### config.mk
export PLATFORM = asap7
export DESIGN_NAME = wb_hyperram_arbiter
export DESIGN_NICKNAME = d
export VERILOG_FILES = /design/src/rtl/wb_hyperram_arbiter.sv
export SDC_FILE = /design/constraint.sdc
export NUM_CORES = 1
export LEC_CHECK = 0
export BUFFER_PORTS_ARGS = -buffer_cell BUFx3_ASAP7_75t_R
export CAP_MARGIN = 30
export CORE_MARGIN = 1.2
export CORE_UTILIZATION = 31
export CORNER = WC
export DETAILED_ROUTE_END_ITERATION = 10
export GPL_TIMING_DRIVEN = 0
export PLACE_DENSITY = 0.95
export SLEW_MARGIN = 20
export SYNTH_ARGS = -nofsm -noshare
export SYNTH_HDL_FRONTEND = slang
export SYNTH_SLANG_ARGS = --single-unit
### constraint.sdc
# times in ps, capacitances in fF
create_clock -name wb_clk_i -period 850 [get_ports wb_clk_i]
set_input_delay 42.5 -clock wb_clk_i [delete_from_list [all_inputs] [get_ports wb_clk_i]]
set_output_delay 42.5 -clock wb_clk_i [all_outputs]
set_load 2 [all_outputs]
### src/rtl/wb_hyperram_arbiter.sv
// wb_hyperram_arbiter
// Two-master Wishbone classic arbiter in front of the single HyperRAM slave.
// Master 0 is the management bus, master 1 a user-side master (e.g. DMA).
// Round-robin grant, held for the whole cyc so bursts are never split.
// Optional build macro: ARB_TIMEOUT_EN adds a watchdog that ends stalled
// cycles with a one-cycle err pulse to the owner.
//
// Handshake: a master requests with cyc & stb. The owner's signals go
// straight to the slave, and a transfer completes in the cycle the slave
// raises ack. A master that is not the owner never has its stb forwarded
// and never sees ack, err or read data; it simply waits.

module wb_hyperram_arbiter #(
  parameter int AW             = 32,
  parameter int DW             = 32,
  parameter int TIMEOUT_CYCLES = 255
) (
  input  logic            wb_clk_i,
  input  logic            wb_rst_i,
  // master 0
  input  logic            m0_cyc_i,
  input  logic            m0_stb_i,
  input  logic            m0_we_i,
  input  logic [AW-1:0]   m0_adr_i,
  input  logic [DW-1:0]   m0_dat_i,
  input  logic [DW/8-1:0] m0_sel_i,
  output logic [DW-1:0]   m0_dat_o,
  output logic            m0_ack_o,
  output logic            m0_err_o,
  // master 1
  input  logic            m1_cyc_i,
  input  logic            m1_stb_i,
  input  logic            m1_we_i,
  input  logic [AW-1:0]   m1_adr_i,
  input  logic [DW-1:0]   m1_dat_i,
  input  logic [DW/8-1:0] m1_sel_i,
  output logic [DW-1:0]   m1_dat_o,
  output logic            m1_ack_o,
  output logic            m1_err_o,
  // slave
  output logic            s_cyc_o,
  output logic            s_stb_o,
  output logic            s_we_o,
  output logic [AW-1:0]   s_adr_o,
  output logic [DW-1:0]   s_dat_o,
  output logic [DW/8-1:0] s_sel_o,
  input  logic [DW-1:0]   s_dat_i,
  input  logic            s_ack_i,
  // observation: one-hot owner, doubles as the visible FSM state
  output logic [1:0]      grant_o
);

  localparam logic [1:0] ST_IDLE = 2'd0;
  localparam logic [1:0] ST_GNT0 = 2'd1;
  localparam logic [1:0] ST_GNT1 = 2'd2;

  logic [1:0] state, state_next;
  logic       last, last_next;   // master granted most recently (1 = m1)
  logic       req0, req1;
  logic       timeout;           // watchdog expiry in this cycle
  logic [1:0] blocked;           // master timed out and has not yet dropped cyc

`ifdef ARB_TIMEOUT_EN
  logic [15:0] wait_cnt;
  logic        owner_stb;

  assign owner_stb = ((state == ST_GNT0) && m0_stb_i) ||
                     ((state == ST_GNT1) && m1_stb_i);
  assign timeout   = ((state == ST_GNT0) || (state == ST_GNT1)) &&
                     (wait_cnt == 16'(TIMEOUT_CYCLES));

  // Count owner stall cycles; any ack or change of owner restarts the count.
  always_ff @(posedge wb_clk_i) begin
    if (wb_rst_i)
      wait_cnt <= '0;
    else if (s_ack_i || (state_next != state))
      wait_cnt <= '0;
    else if (owner_stb)
      wait_cnt <= wait_cnt + 16'd1;
  end

  // A timed-out master stays out of arbitration until its cyc has been low.
  always_ff @(posedge wb_clk_i) begin
    if (wb_rst_i) begin
      blocked <= 2'b00;
    end else begin
      if (!m0_cyc_i)
        blocked[0] <= 1'b0;
      else if (timeout && (state == ST_GNT0))
        blocked[0] <= 1'b1;
      if (!m1_cyc_i)
        blocked[1] <= 1'b0;
      else if (timeout && (state == ST_GNT1))
        blocked[1] <= 1'b1;
    end
  end
`else
  // No watchdog: never expires for any legal (non-zero) limit.
  assign timeout = (TIMEOUT_CYCLES == 0);
  assign blocked = 2'b00;
`endif

  assign req0 = m0_cyc_i && m0_stb_i && !blocked[0];
  assign req1 = m1_cyc_i && m1_stb_i && !blocked[1];

  // Round-robin next-state: hold the grant for the whole cyc of the owner.
  always_comb begin
    state_next = state;
    last_next  = last;
    case (state)
      ST_IDLE: begin
        if (req0 && req1) begin
          if (last) begin
            state_next = ST_GNT0;
            last_next  = 1'b0;
          end else begin
            state_next = ST_GNT1;
            last_next  = 1'b1;
          end
        end else if (req0) begin
          state_next = ST_GNT0;
          last_next  = 1'b0;
        end else if (req1) begin
          state_next = ST_GNT1;
          last_next  = 1'b1;
        end
      end
      ST_GNT0: begin
        if (timeout) begin
          state_next = ST_IDLE;
        end else if (!m0_cyc_i) begin
          if (req1) begin
            state_next = ST_GNT1;
            last_next  = 1'b1;
          end else begin
            state_next = ST_IDLE;
          end
        end
      end
      ST_GNT1: begin
        if (timeout) begin
          state_next = ST_IDLE;
        end else if (!m1_cyc_i) begin
          if (req0) begin
            state_next = ST_GNT0;
            last_next  = 1'b0;
          end else begin
            state_next = ST_IDLE;
          end
        end
      end
      default: state_next = ST_IDLE;
    endcase
  end

  // State register; last starts at m1 so m0 wins the first tie.
  always_ff @(posedge wb_clk_i) begin
    if (wb_rst_i) begin
      state <= ST_IDLE;
      last  <= 1'b1;
    end else begin
      state <= state_next;
      last  <= last_next;
    end
  end

  // Owner mux toward the slave and return path back to the owner only.
  always_comb begin
    s_cyc_o  = 1'b0;
    s_stb_o  = 1'b0;
    s_we_o   = 1'b0;
    s_adr_o  = '0;
    s_dat_o  = '0;
    s_sel_o  = '0;
    m0_dat_o = '0;
    m0_ack_o = 1'b0;
    m0_err_o = 1'b0;
    m1_dat_o = '0;
    m1_ack_o = 1'b0;
    m1_err_o = 1'b0;
    grant_o  = 2'b00;
    case (state)
      ST_GNT0: begin
        s_cyc_o  = m0_cyc_i;
        s_stb_o  = m0_stb_i && !timeout;
        s_we_o   = m0_we_i;
        s_adr_o  = m0_adr_i;
        s_dat_o  = m0_dat_i;
        s_sel_o  = m0_sel_i;
        m0_dat_o = s_dat_i;
        m0_ack_o = s_ack_i;
        m0_err_o = timeout;
        grant_o  = 2'b01;
      end
      ST_GNT1: begin
        s_cyc_o  = m1_cyc_i;
        s_stb_o  = m1_stb_i && !timeout;
        s_we_o   = m1_we_i;
        s_adr_o  = m1_adr_i;
        s_dat_o  = m1_dat_i;
        s_sel_o  = m1_sel_i;
        m1_dat_o = s_dat_i;
        m1_ack_o = s_ack_i;
        m1_err_o = timeout;
        grant_o  = 2'b10;
      end
      default: ;
    endcase
  end

endmodule

==> out/qor.txt, run 1 <==
Core footprint: 66.9 um^2
Drt pass-1 iters: 4
Gr ovfl total: 0
Max Fclk: 2.36 GHz
Critical path required time: 808 ps
Placed Cells: 580
Ports: 318
Maximum buffer depth of the clock tree: 2
Number of synthesized register bits: 3
Hold path start: wb_rst_i
Postcts setup bufs: 0
Gate Count Post-Synth: 204
Worst hold path class: in2reg
Antenna Violating Nets Remaining: 0
Htree depth: 1
Largest net degree at the start of global routing: 11
Worst r2r src: state[1]
Mean Syn Cell Area: 0.105 um^2
Nets: 702
Setup TNS: 0 ps
Row count: 30
Post-cts repair resize count: 0
CP Class: reg2out
DP HPWL: 1360 um
Status: completed
Via count: 3928
Initial core utilization: 0.320
Compound-cell area share of the yosys netlist: 0.492
Clock Sinks: 3
Sequential share of the synthesized area: 0.0409
Max stage delay on crit path: 103 ps
Synth warn: 1
Commonest non-fill, non-tap cell in the layout: BUFx3
Worst Path Max Fanout: 10
Final Non-Filler Cells: 584
Period utilisation layout: 0.499
Drt wl/cell: 2.60 um
Crit path from: state[0]
Die ar.: 115 um^2
GP Congestion: 0.611
Largest family of logic cells by synthesized area: compound AO/OA/AOI/OAI gates
RSZ-0062 raised after global routing: false
Global-route wire length before repair: 2130 um
DRT iter0 DRCs: 136
CTS clk-pin slew, worst paths: 18 ps
Routed WL: 1520 um
P per Cell Area: 1540 mW/mm^2
Die Y: 10.7 um
Ant. Diodes: 0
Max_cap viols: 0
Most frequent cells in the layout: BUFx3 (317), AND3x1 (66), AO22x1 (61)
IO buf count: 315
Via density: 6.73
Xor/xnor share of the synthesized area: 0
IR drop worst, VDD: 0.000342 V
Slew Limit Fails: 0
Vias in the first global route: 3879
Area grow syn2layout: 138%
Post-synth cell types: 25
Die width: 10.7 um
CP endpoint kind: primary output
TritonCTS buffer count: 3
Simple-Gate Fraction of Synth Area: 0.335
Slew of the pin with the lowest slew margin: 88.0 ps
Tot GR Track Use: 0.150
Rel. slew slack: 0.725
Share of post-route cells with drive strength above 1: 0.704
Root Driver: BUFx2
Worst EP arrival: 381 ps
CP Launch Type: register
Worst skew pair latency: 52 ps
Final Hold Fails: 0
Clock Skews: 3.63 ps
Crit-path cells: INVx2 -> AND2x4 -> BUFx2 -> AO22x1 -> BUFx3
Post-synthesis adder-cell area fraction: 0
Synth Cell Area: 21.4 um^2
Hold_buf cts: 0
Final min period: 424 ps
Setup-failing EPs final: 0
# DRC: 0
Slowest CP cell: DFFHQNx1
CTS tree: done
P_leak: 901 nW
## report_power, final
part	internal [mW]	leakage [nW]	switching, mW
registers	0.00393	8.79	0.000568
clock network	0.00366	3.77	0.00194
logic	0.0390	888	0.0285
## stage by stage
| step | hold WS, ps | total power [mW] | instance area, um^2 | worst slack [ps] | utilization |
|---|---|---|---|---|---|
| 3_3_place_gp | 82.2 | 0.0719 | 50.8 | 490 | 0.758 |
| 5_1_grt | 29.8 | 0.0811 | 51.0 | 413 | 0.763 |
| 4_1_cts | 28.7 | 0.0785 | 51.0 | 428 | 0.763 |
| 3_5_place_dp | 84.3 | 0.0728 | 50.8 | 485 | 0.758 |
| 6_report | 27.6 | 0.0785 | 51.0 | 426 | 0.763 |
| 2_1_floorplan | 53.6 | 0.0351 | 21.4 | 536 | - |
## kinds of logic (layout without fill, tap and decap cells)
kind of cell,after synthesis,in the layout
other cells,1,2
buf+inv,39,358
flops,3,3
compound gates,82,82
simple gates,79,79
## layer usage
layer | global-route usage | up-vias | wire [um]
M7 | 0 | - | 0
M6 | 0 | 0 | 0
M5 | 0.0878 | 2 | 190
M4 | 0.115 | 181 | 315
M3 | 0.284 | 487 | 627
M2 | 0.253 | 1816 | 384
M1 | - | 1442 | -
## state kept, by name, indices dropped and copies added (netlist names)
signal,cells
state,2
last,1
## path summary, 6_finish.rpt
path | endpoint | slack [ps] | cells after the start
setup / recovery | s_dat_o[8] | 426 | 5
setup reg to reg | state[1] | 533 | 4
hold / removal | state[0] | 28 | 3
hold reg to reg | last | 127 | 2
## synthesized netlist by cell type
cell,count,share of area
OR5x1,1,0.0054
BUFx6f,1,0.0068
INVx2,2,0.0054
OR3x1,2,0.0082
AND2x4,3,0.020
TIELOx1,1,0.0020
AO32x1,1,0.0054
NAND2x1,3,0.012
AO22x2,9,0.061
OAI21x1,1,0.0054
BUFx3,2,0.0082
INVx1,6,0.012
AND4x1,1,0.0048
DFFHQNx1,3,0.041
AND3x1,66,0.27
AND5x1,1,0.0054
OR2x2,1,0.0041
AO21x1,6,0.025
BUFx2,27,0.092
AO22x1,61,0.37
BUFx4f,1,0.0054
OA211x2,2,0.011
AOI21x1,1,0.0054
OA21x2,1,0.0048
AND3x2,1,0.0048
## worst max-delay path: cells and delay by family, from the launching register on
family / cells / cell delay, ps
buffers and inverters: 3 / 128
AOI/OAI and AO/OA: 1 / 46
DFF: 1 / 103
and+or+nand+nor: 1 / 50
## area by class of cell
type                            instances  area [um^2]
Clock buffer                            4        0.292
Fill cell                             375         15.9
Inverter                                8        0.379
Multi-Input combinational cell        161         17.7
Timing Repair Buffer                  315         27.6
Tie cell                                2       0.0875
Buffer                                 31         2.41
Sequential cell                         3        0.875
Tap cell                               60         1.75
Power figures use the tool's default switching activity.
==> inputs of run 2 (changes only) <==
--- a/config.mk
+++ b/config.mk
@@ -8,11 +8,11 @@
 export BUFFER_PORTS_ARGS = -buffer_cell BUFx3_ASAP7_75t_R
 export CAP_MARGIN = 30
 export CORE_MARGIN = 1.2
-export CORE_UTILIZATION = 31
+export CORE_UTILIZATION = 29
 export CORNER = WC
 export DETAILED_ROUTE_END_ITERATION = 10
 export GPL_TIMING_DRIVEN = 0
-export PLACE_DENSITY = 0.95
+export PLACE_DENSITY = 0.93
 export SLEW_MARGIN = 20
 export SYNTH_ARGS = -nofsm -noshare
 export SYNTH_HDL_FRONTEND = slang
==> constraint.sdc (replaced) <==
# times in ps, capacitances in fF
create_clock -name wb_clk_i -period 400 [get_ports wb_clk_i]
set_input_delay 20 -clock wb_clk_i [delete_from_list [all_inputs] [get_ports wb_clk_i]]
set_output_delay 20 -clock wb_clk_i [all_outputs]
set_load 2 [all_outputs]
==> run 2 against run 1 <==
  * Sequential power is 100% higher
  * Register-to-register slack worse by 460 ps
  * Cell area is 0.83% higher
  * Die area is 5.3% higher
  * Critical path type unchanged
  * Utilization is 4.2 points lower
  * Clock-buffer cell count stayed put
  * Clock skew is 0.16 ps higher
  * Largest power group unchanged
  * Worst hold slack worse by 20 ps
==> out/qor.txt, run 2 (synthesized netlist as in run 1, its figures left out) <==
Status: completed (unchanged)
Flip-flop count of the largest register after layout: 2 (unchanged)
Gr ovfl total: 0 (unchanged)
Worst skew pair latency: 53 ps (was 52 ps)
RSZ-0062 raised after global routing: false (unchanged)
Worst Path Max Fanout: 10 (unchanged)
Setup-failing EPs final: 0 (unchanged)
# DRC: 0 (unchanged)
P_leak: 910 nW (was 901 nW)
PnR worst setup slack: 16.1 ps (was 426 ps)
FF-to-FF setup slack: 76 ps (was 533 ps)
R2R Path End: last (was state[1])
Largest regs: state x2, last x1 (unchanged)
Rel. slew slack: 0.751 (was 0.725)
M2 usage: 0.251 (was 0.253)
Global route hottest layer: M3 (unchanged)
Via density: 6.72 (was 6.73)
Clock Sinks: 3 (unchanged)
Maximum buffer depth of the clock tree: 2 (unchanged)
Worst r2r src: state[0] (was state[1])
CP Class: reg2out (unchanged)
Initial core utilization: 0.300 (was 0.320)
Area occupied by multi-input gates: 17.7 um^2 (unchanged)
CTS clk-pin slew, worst paths: 18 ps (about the same)
Slew Limit Fails: 0 (unchanged)
Most frequent cells in the layout: BUFx3 (320), AND3x1 (66), AO22x1 (61) (was BUFx3 (317), AND3x1 (66), AO22x1 (61))
Commonest non-fill, non-tap cell in the layout: BUFx3 (unchanged)
Root Driver: BUFx2 (unchanged)
Comb pwr share: 0.873 (was 0.871)
M3 Use GR: 0.268 (was 0.284)
Power Internal: 0.0999 mW (was 0.0466 mW)
Worst R2R Path Depth: 5 (was 4)
Drt wl/cell: 2.62 um (was 2.60 um)
Core footprint: 71.4 um^2 (was 66.9 um^2)
Final Util: 0.721 (was 0.763)
Vias in the first global route: 3858 (was 3879)
Period utilisation layout: 0.960
Sequential Power Share: 0.055 (was 0.057)
DRT iter0 DRCs: 68 (was 136)
M4 Use GR: 0.131 (was 0.115)
Die width: 11.0 um (was 10.7 um)
Ports: 318 (unchanged)
CTS tree: done (unchanged)
Dpl ws: 54.3 ps (was 485 ps)
Antenna Violating Nets Remaining: 0 (unchanged)
Nets: 706 (was 702)
Hold depth: 3 (unchanged)
Routed WL: 1540 um (was 1520 um)
IO buf count: 315 (unchanged)
Worst Hold End: state[1] (was state[0])
Slew of the pin with the lowest slew margin: 79.7 ps (was 88.0 ps)
Worst hold path class: in2reg (unchanged)
IR drop worst, VDD: 0.000812 V (was 0.000342 V)
GP Congestion: 0.599 (was 0.611)
Global-route wire length before repair: 2220 um (was 2130 um)
Die ar.: 121 um^2 (was 115 um^2)
Sw power: 0.0667 mW (was 0.0310 mW)
Largest net degree at the start of global routing: 11 (unchanged)
Via count: 3967 (was 3928)
DP HPWL: 1370 um (was 1360 um)
Setup TNS: 0 ps (unchanged)
Max Fclk: 2.60 GHz
Clk pwr share: 0.072 (was 0.071)
P per Cell Area: 3260 mW/mm^2 (was 1540 mW/mm^2)
Die Y: 11.0 um (was 10.7 um)
Final min period: 384 ps
Hold_buf cts: 0 (unchanged)
CP endpoint kind: primary output (unchanged)
Worst EP arrival: 364 ps (was 381 ps)
Area grow syn2layout: 140% (was 138%)
Drt pass-1 iters: 3 (was 4)
Critical path required time: 380 ps (was 808 ps)
Tot GR Track Use: 0.146 (was 0.150)
Hold path start: wb_rst_i (unchanged)
TritonCTS buffer count: 3 (unchanged)
Clock Skews: 3.79 ps (was 3.63 ps)
Row count: 31 (was 30)
Largest register by flop count: state (unchanged)
Max_cap viols: 0 (unchanged)
Switching share of power: 0.398 (was 0.395)
Fillers: 373 (was 375)
Final Hold Fails: 0 (unchanged)
Ant. Diodes: 0 (unchanged)
Register Area: 0.875 um^2 (unchanged)
Share of post-route cells with drive strength above 1: 0.706 (was 0.704)
CP Launch Type: register (unchanged)
Htree depth: 1 (unchanged)
==> run 2: changes by cell type in the layout (fill, tap and decap cells not counted) <==
cell / delta
BUFx3: +3
BUFx4f: -1
BUFx2: +1
BUFx6f: +1
==> run 2: layer usage <==
layer,up-vias,wire (um)
M1,1450,-
M2,1881,429
M3,477,629
M4,159,330
M5,0,155
M6,0,0
M7,-,0
==> run 2: per-stage QoR <==
step | std cells | instance area (um^2) | hold WS, ps | total power, mW
2_1_floorplan | 205 | 21.4 | 31.1 | 0.0742
3_5_place_dp | 582 | 50.8 | 61.9 | 0.154
5_1_grt | 590 | 51.5 | 7.71 | 0.173
6_report | 590 | 51.5 | 8.01 | 0.168
4_1_cts | 589 | 51.4 | 7.13 | 0.167
3_3_place_gp | 582 | 50.8 | 60.2 | 0.152
==> run 2: how the worst max path moves through the flow <==
stage / cells past startpoint / startpoint / to
floorplan: 4 / state[1] / state[1]
CTS: 5 / state[0] / s_sel_o[2]
finish: 5 / state[0] / m1_dat_o[4]
global placement: 5 / state[1] / s_dat_o[10]
global route: 5 / state[0] / m1_dat_o[28]
detailed placement: 5 / state[1] / s_adr_o[5]
==> run 2: power groups by stage <==
stage               Sequential [mW]  Combinational, mW  Clock, mW
global route                0.00930              0.151     0.0123
floorplan                   0.00957             0.0646          0
CTS                         0.00921              0.146     0.0119
detailed placement          0.00972              0.144          0
finish                      0.00921              0.146     0.0120
global placement            0.00969              0.143          0
==> run 2: what timing repair did <==
item                                    in CTS  in global routing
endpoints found under the setup margin       4                 61
setup buffers                                3                  1
gates resized for setup                      0                  1
==> run 2: area by class of cell <==
class	instances	area share
repair buffers	319	0.542
multi-input cells	161	0.344
plain buffers	31	0.0473
well taps	62	0.0351
flip-flops and latches	3	0.0170
inverters	8	0.00737
clock buffers	4	0.00567
tie cells	2	0.00170
==> run 2: critical path, cell delays in order, from the launching register on <==
cell,delay [ps]
DFFHQNx1,104
BUFx6f,40
BUFx3,36
BUFx2,53
AND3x1,46
BUFx3,30
==> inputs of run 3 (changes only) <==
==> constraint.sdc (replaced) <==
# times in ps, capacitances in fF
create_clock -name wb_clk_i -period 370 [get_ports wb_clk_i]
set_input_delay 18.5 -clock wb_clk_i [delete_from_list [all_inputs] [get_ports wb_clk_i]]
set_output_delay 18.5 -clock wb_clk_i [all_outputs]
set_load 2 [all_outputs]
==> run 3 against run 2 <==
  * Flip-flop and latch count unchanged
  * Worst hold slack got worse by 1.8 ps
  * Via count hardly changed
  * Clock-buffer cell count stayed put
==> out/qor.txt, run 3 (synthesized netlist as in run 1, its figures left out) <==
Status: completed (unchanged)
Hold path start: wb_rst_i (unchanged)
Area grow syn2layout: 143% (was 140%)
R2R Path End: last (unchanged)
Htree depth: 1 (unchanged)
Largest net degree at the start of global routing: 11 (unchanged)
Final Non-Filler Cells: 591 (was 590)
GP Congestion: 0.599 (unchanged)
CP Class: reg2out (unchanged)
Final min period: 366 ps
Die ar.: 121 um^2 (unchanged)
Worst r2r src: state[0] (unchanged)
FF-to-FF setup slack: 23 ps (was 76 ps)
Register Area: 0.875 um^2 (unchanged)
Worst R2R Path Depth: 6 (was 5)
Placed Cells: 582 (unchanged)
Slew Limit Fails: 0 (unchanged)
Worst hold path class: in2reg (unchanged)
WL M3: 628 um (was 629 um)
Die width: 11.0 um (unchanged)
Setup TNS: 0 ps (unchanged)
Via count: 3964 (was 3967)
Worst Path Max Fanout: 10 (unchanged)
CP Launch Type: register (unchanged)
Tot GR Track Use: 0.147 (was 0.146)
Maximum buffer depth of the clock tree: 2 (unchanged)
Max_cap viols: 0 (unchanged)
IR drop worst, VDD: 0.000884 V (was 0.000812 V)
DRT M2 WL: 437 um (was 429 um)
Root Driver: BUFx2 (unchanged)
DRT iter0 DRCs: 71 (was 68)
PnR worst setup slack: 4.37 ps (was 16.1 ps)
Clock Sinks: 3 (unchanged)
Most frequent cells in the layout: BUFx3 (330), AND3x1 (66), AO22x1 (61) (was BUFx3 (320), AND3x1 (66), AO22x1 (61))
Global-route wire length before repair: 2230 um (was 2220 um)
Period utilisation layout: 0.988
RSZ-0062 raised after global routing: true (was false)
P_leak: 930 nW (was 910 nW)
Crit path from: state[0] (unchanged)
Area occupied by multi-input gates: 17.7 um^2 (unchanged)
Drt pass-1 iters: 4 (was 3)
Largest regs: state x2, last x1 (unchanged)
Slew of the pin with the lowest slew margin: 67.9 ps (was 79.7 ps)
Critical path required time: 352 ps (was 380 ps)
Antenna Violating Nets Remaining: 0 (unchanged)
Ports: 318 (unchanged)
Flip-flop count of the largest register after layout: 2 (unchanged)
DP HPWL: 1370 um (unchanged)
CP endpoint kind: primary output (unchanged)
TritonCTS buffer count: 3 (unchanged)
CTS clk-pin slew, worst paths: 18 ps (about the same)
Rel. slew slack: 0.788 (was 0.751)
Row count: 31 (unchanged)
Max Fclk: 2.74 GHz
P per Cell Area: 3530 mW/mm^2 (was 3260 mW/mm^2)
Via density: 6.71 (was 6.72)
Gr ovfl total: 0 (unchanged)
Worst EP arrival: 347 ps (was 364 ps)
Core footprint: 71.4 um^2 (unchanged)
# DRC: 0 (unchanged)
IO buf count: 315 (unchanged)
Worst skew pair latency: 53 ps (about the same)
Die Y: 11.0 um (unchanged)
Area after DPL: 50.8 um^2 (unchanged)
Initial core utilization: 0.300 (unchanged)
Share of post-route cells with drive strength above 1: 0.707 (was 0.706)
Final Hold Fails: 0 (unchanged)
Nets: 707 (was 706)
Dpl ws: 25.8 ps (was 54.3 ps)
Largest register by flop count: state (unchanged)
CTS tree: done (unchanged)
Hold_buf cts: 0 (unchanged)
Fillers: 375 (was 373)
Setup crit end: s_adr_o[14] (was m1_dat_o[4])
Setup-failing EPs final: 0 (unchanged)
Routed WL: 1550 um (was 1540 um)
Vias in the first global route: 3872 (was 3858)
Drt wl/cell: 2.62 um (about the same)
Final Cell Area: 52.0 um^2 (was 51.5 um^2)
Commonest non-fill, non-tap cell in the layout: BUFx3 (unchanged)
Clock Skews: 3.91 ps (was 3.79 ps)
Total power: 0.184 mW (was 0.168 mW)
WL M4: 327 um (was 330 um)
Ant. Diodes: 0 (unchanged)
run 3: worst min path at each step:
stage	to	slack (ps)	cells after the start
global route	state[1]	6	3
CTS	state[1]	6	3
detailed placement	state[1]	60	3
finish	state[1]	6	3
floorplan	state[1]	30	2
global placement	state[1]	59	3
run 3: power breakdown:
group          switching (mW)  internal [mW]  leakage (nW)
Sequential           0.000869        0.00903          8.79
Clock                 0.00449        0.00840          3.77
Combinational          0.0671         0.0929           917
Total                  0.0724          0.110           930
run 3: repair_timing:
item | 4_1_cts | 5_1_grt
setup buffers | 6 | 0
gates cloned | 0 | 0
setup endpoints to repair | 69 | 103
resized for setup | 4 | 19
pin swaps | 1 | 0
run 3: area by class of cell:
cell class,count,area share
inverter,8,0.00730
buffer,30,0.0522
tie,2,0.00168
multi-input combinational,161,0.341
timing repair buffer,321,0.541
clock buffer,4,0.00561
tap,62,0.0348
sequential,3,0.0168
run 3: critical path, cell delays in order (launching register included):
cell	delay [ps]
DFFHQNx1	99
BUFx6f	40
AND2x4	36
BUFx3	41
AO22x1	44
BUFx3	32
run 3: per-layer routing:
metal / vias to the layer above / track usage / part of all wire
M3: 460 / 0.269 / 0.41
M5: 2 / 0.0752 / 0.10
M2: 1890 / 0.252 / 0.28
M6: 2 / 0 / 0
M1: 1452 / - / -
M4: 158 / 0.131 / 0.21
M7: - / 0 / 0
run 3: through the flow:
step	util	hold WS (ps)
floorplan	-	29.6
global placement	0.712	58.7
detailed placement	0.712	60.4
CTS	0.724	5.63
global route	0.728	6.21
finish	0.728	6.21
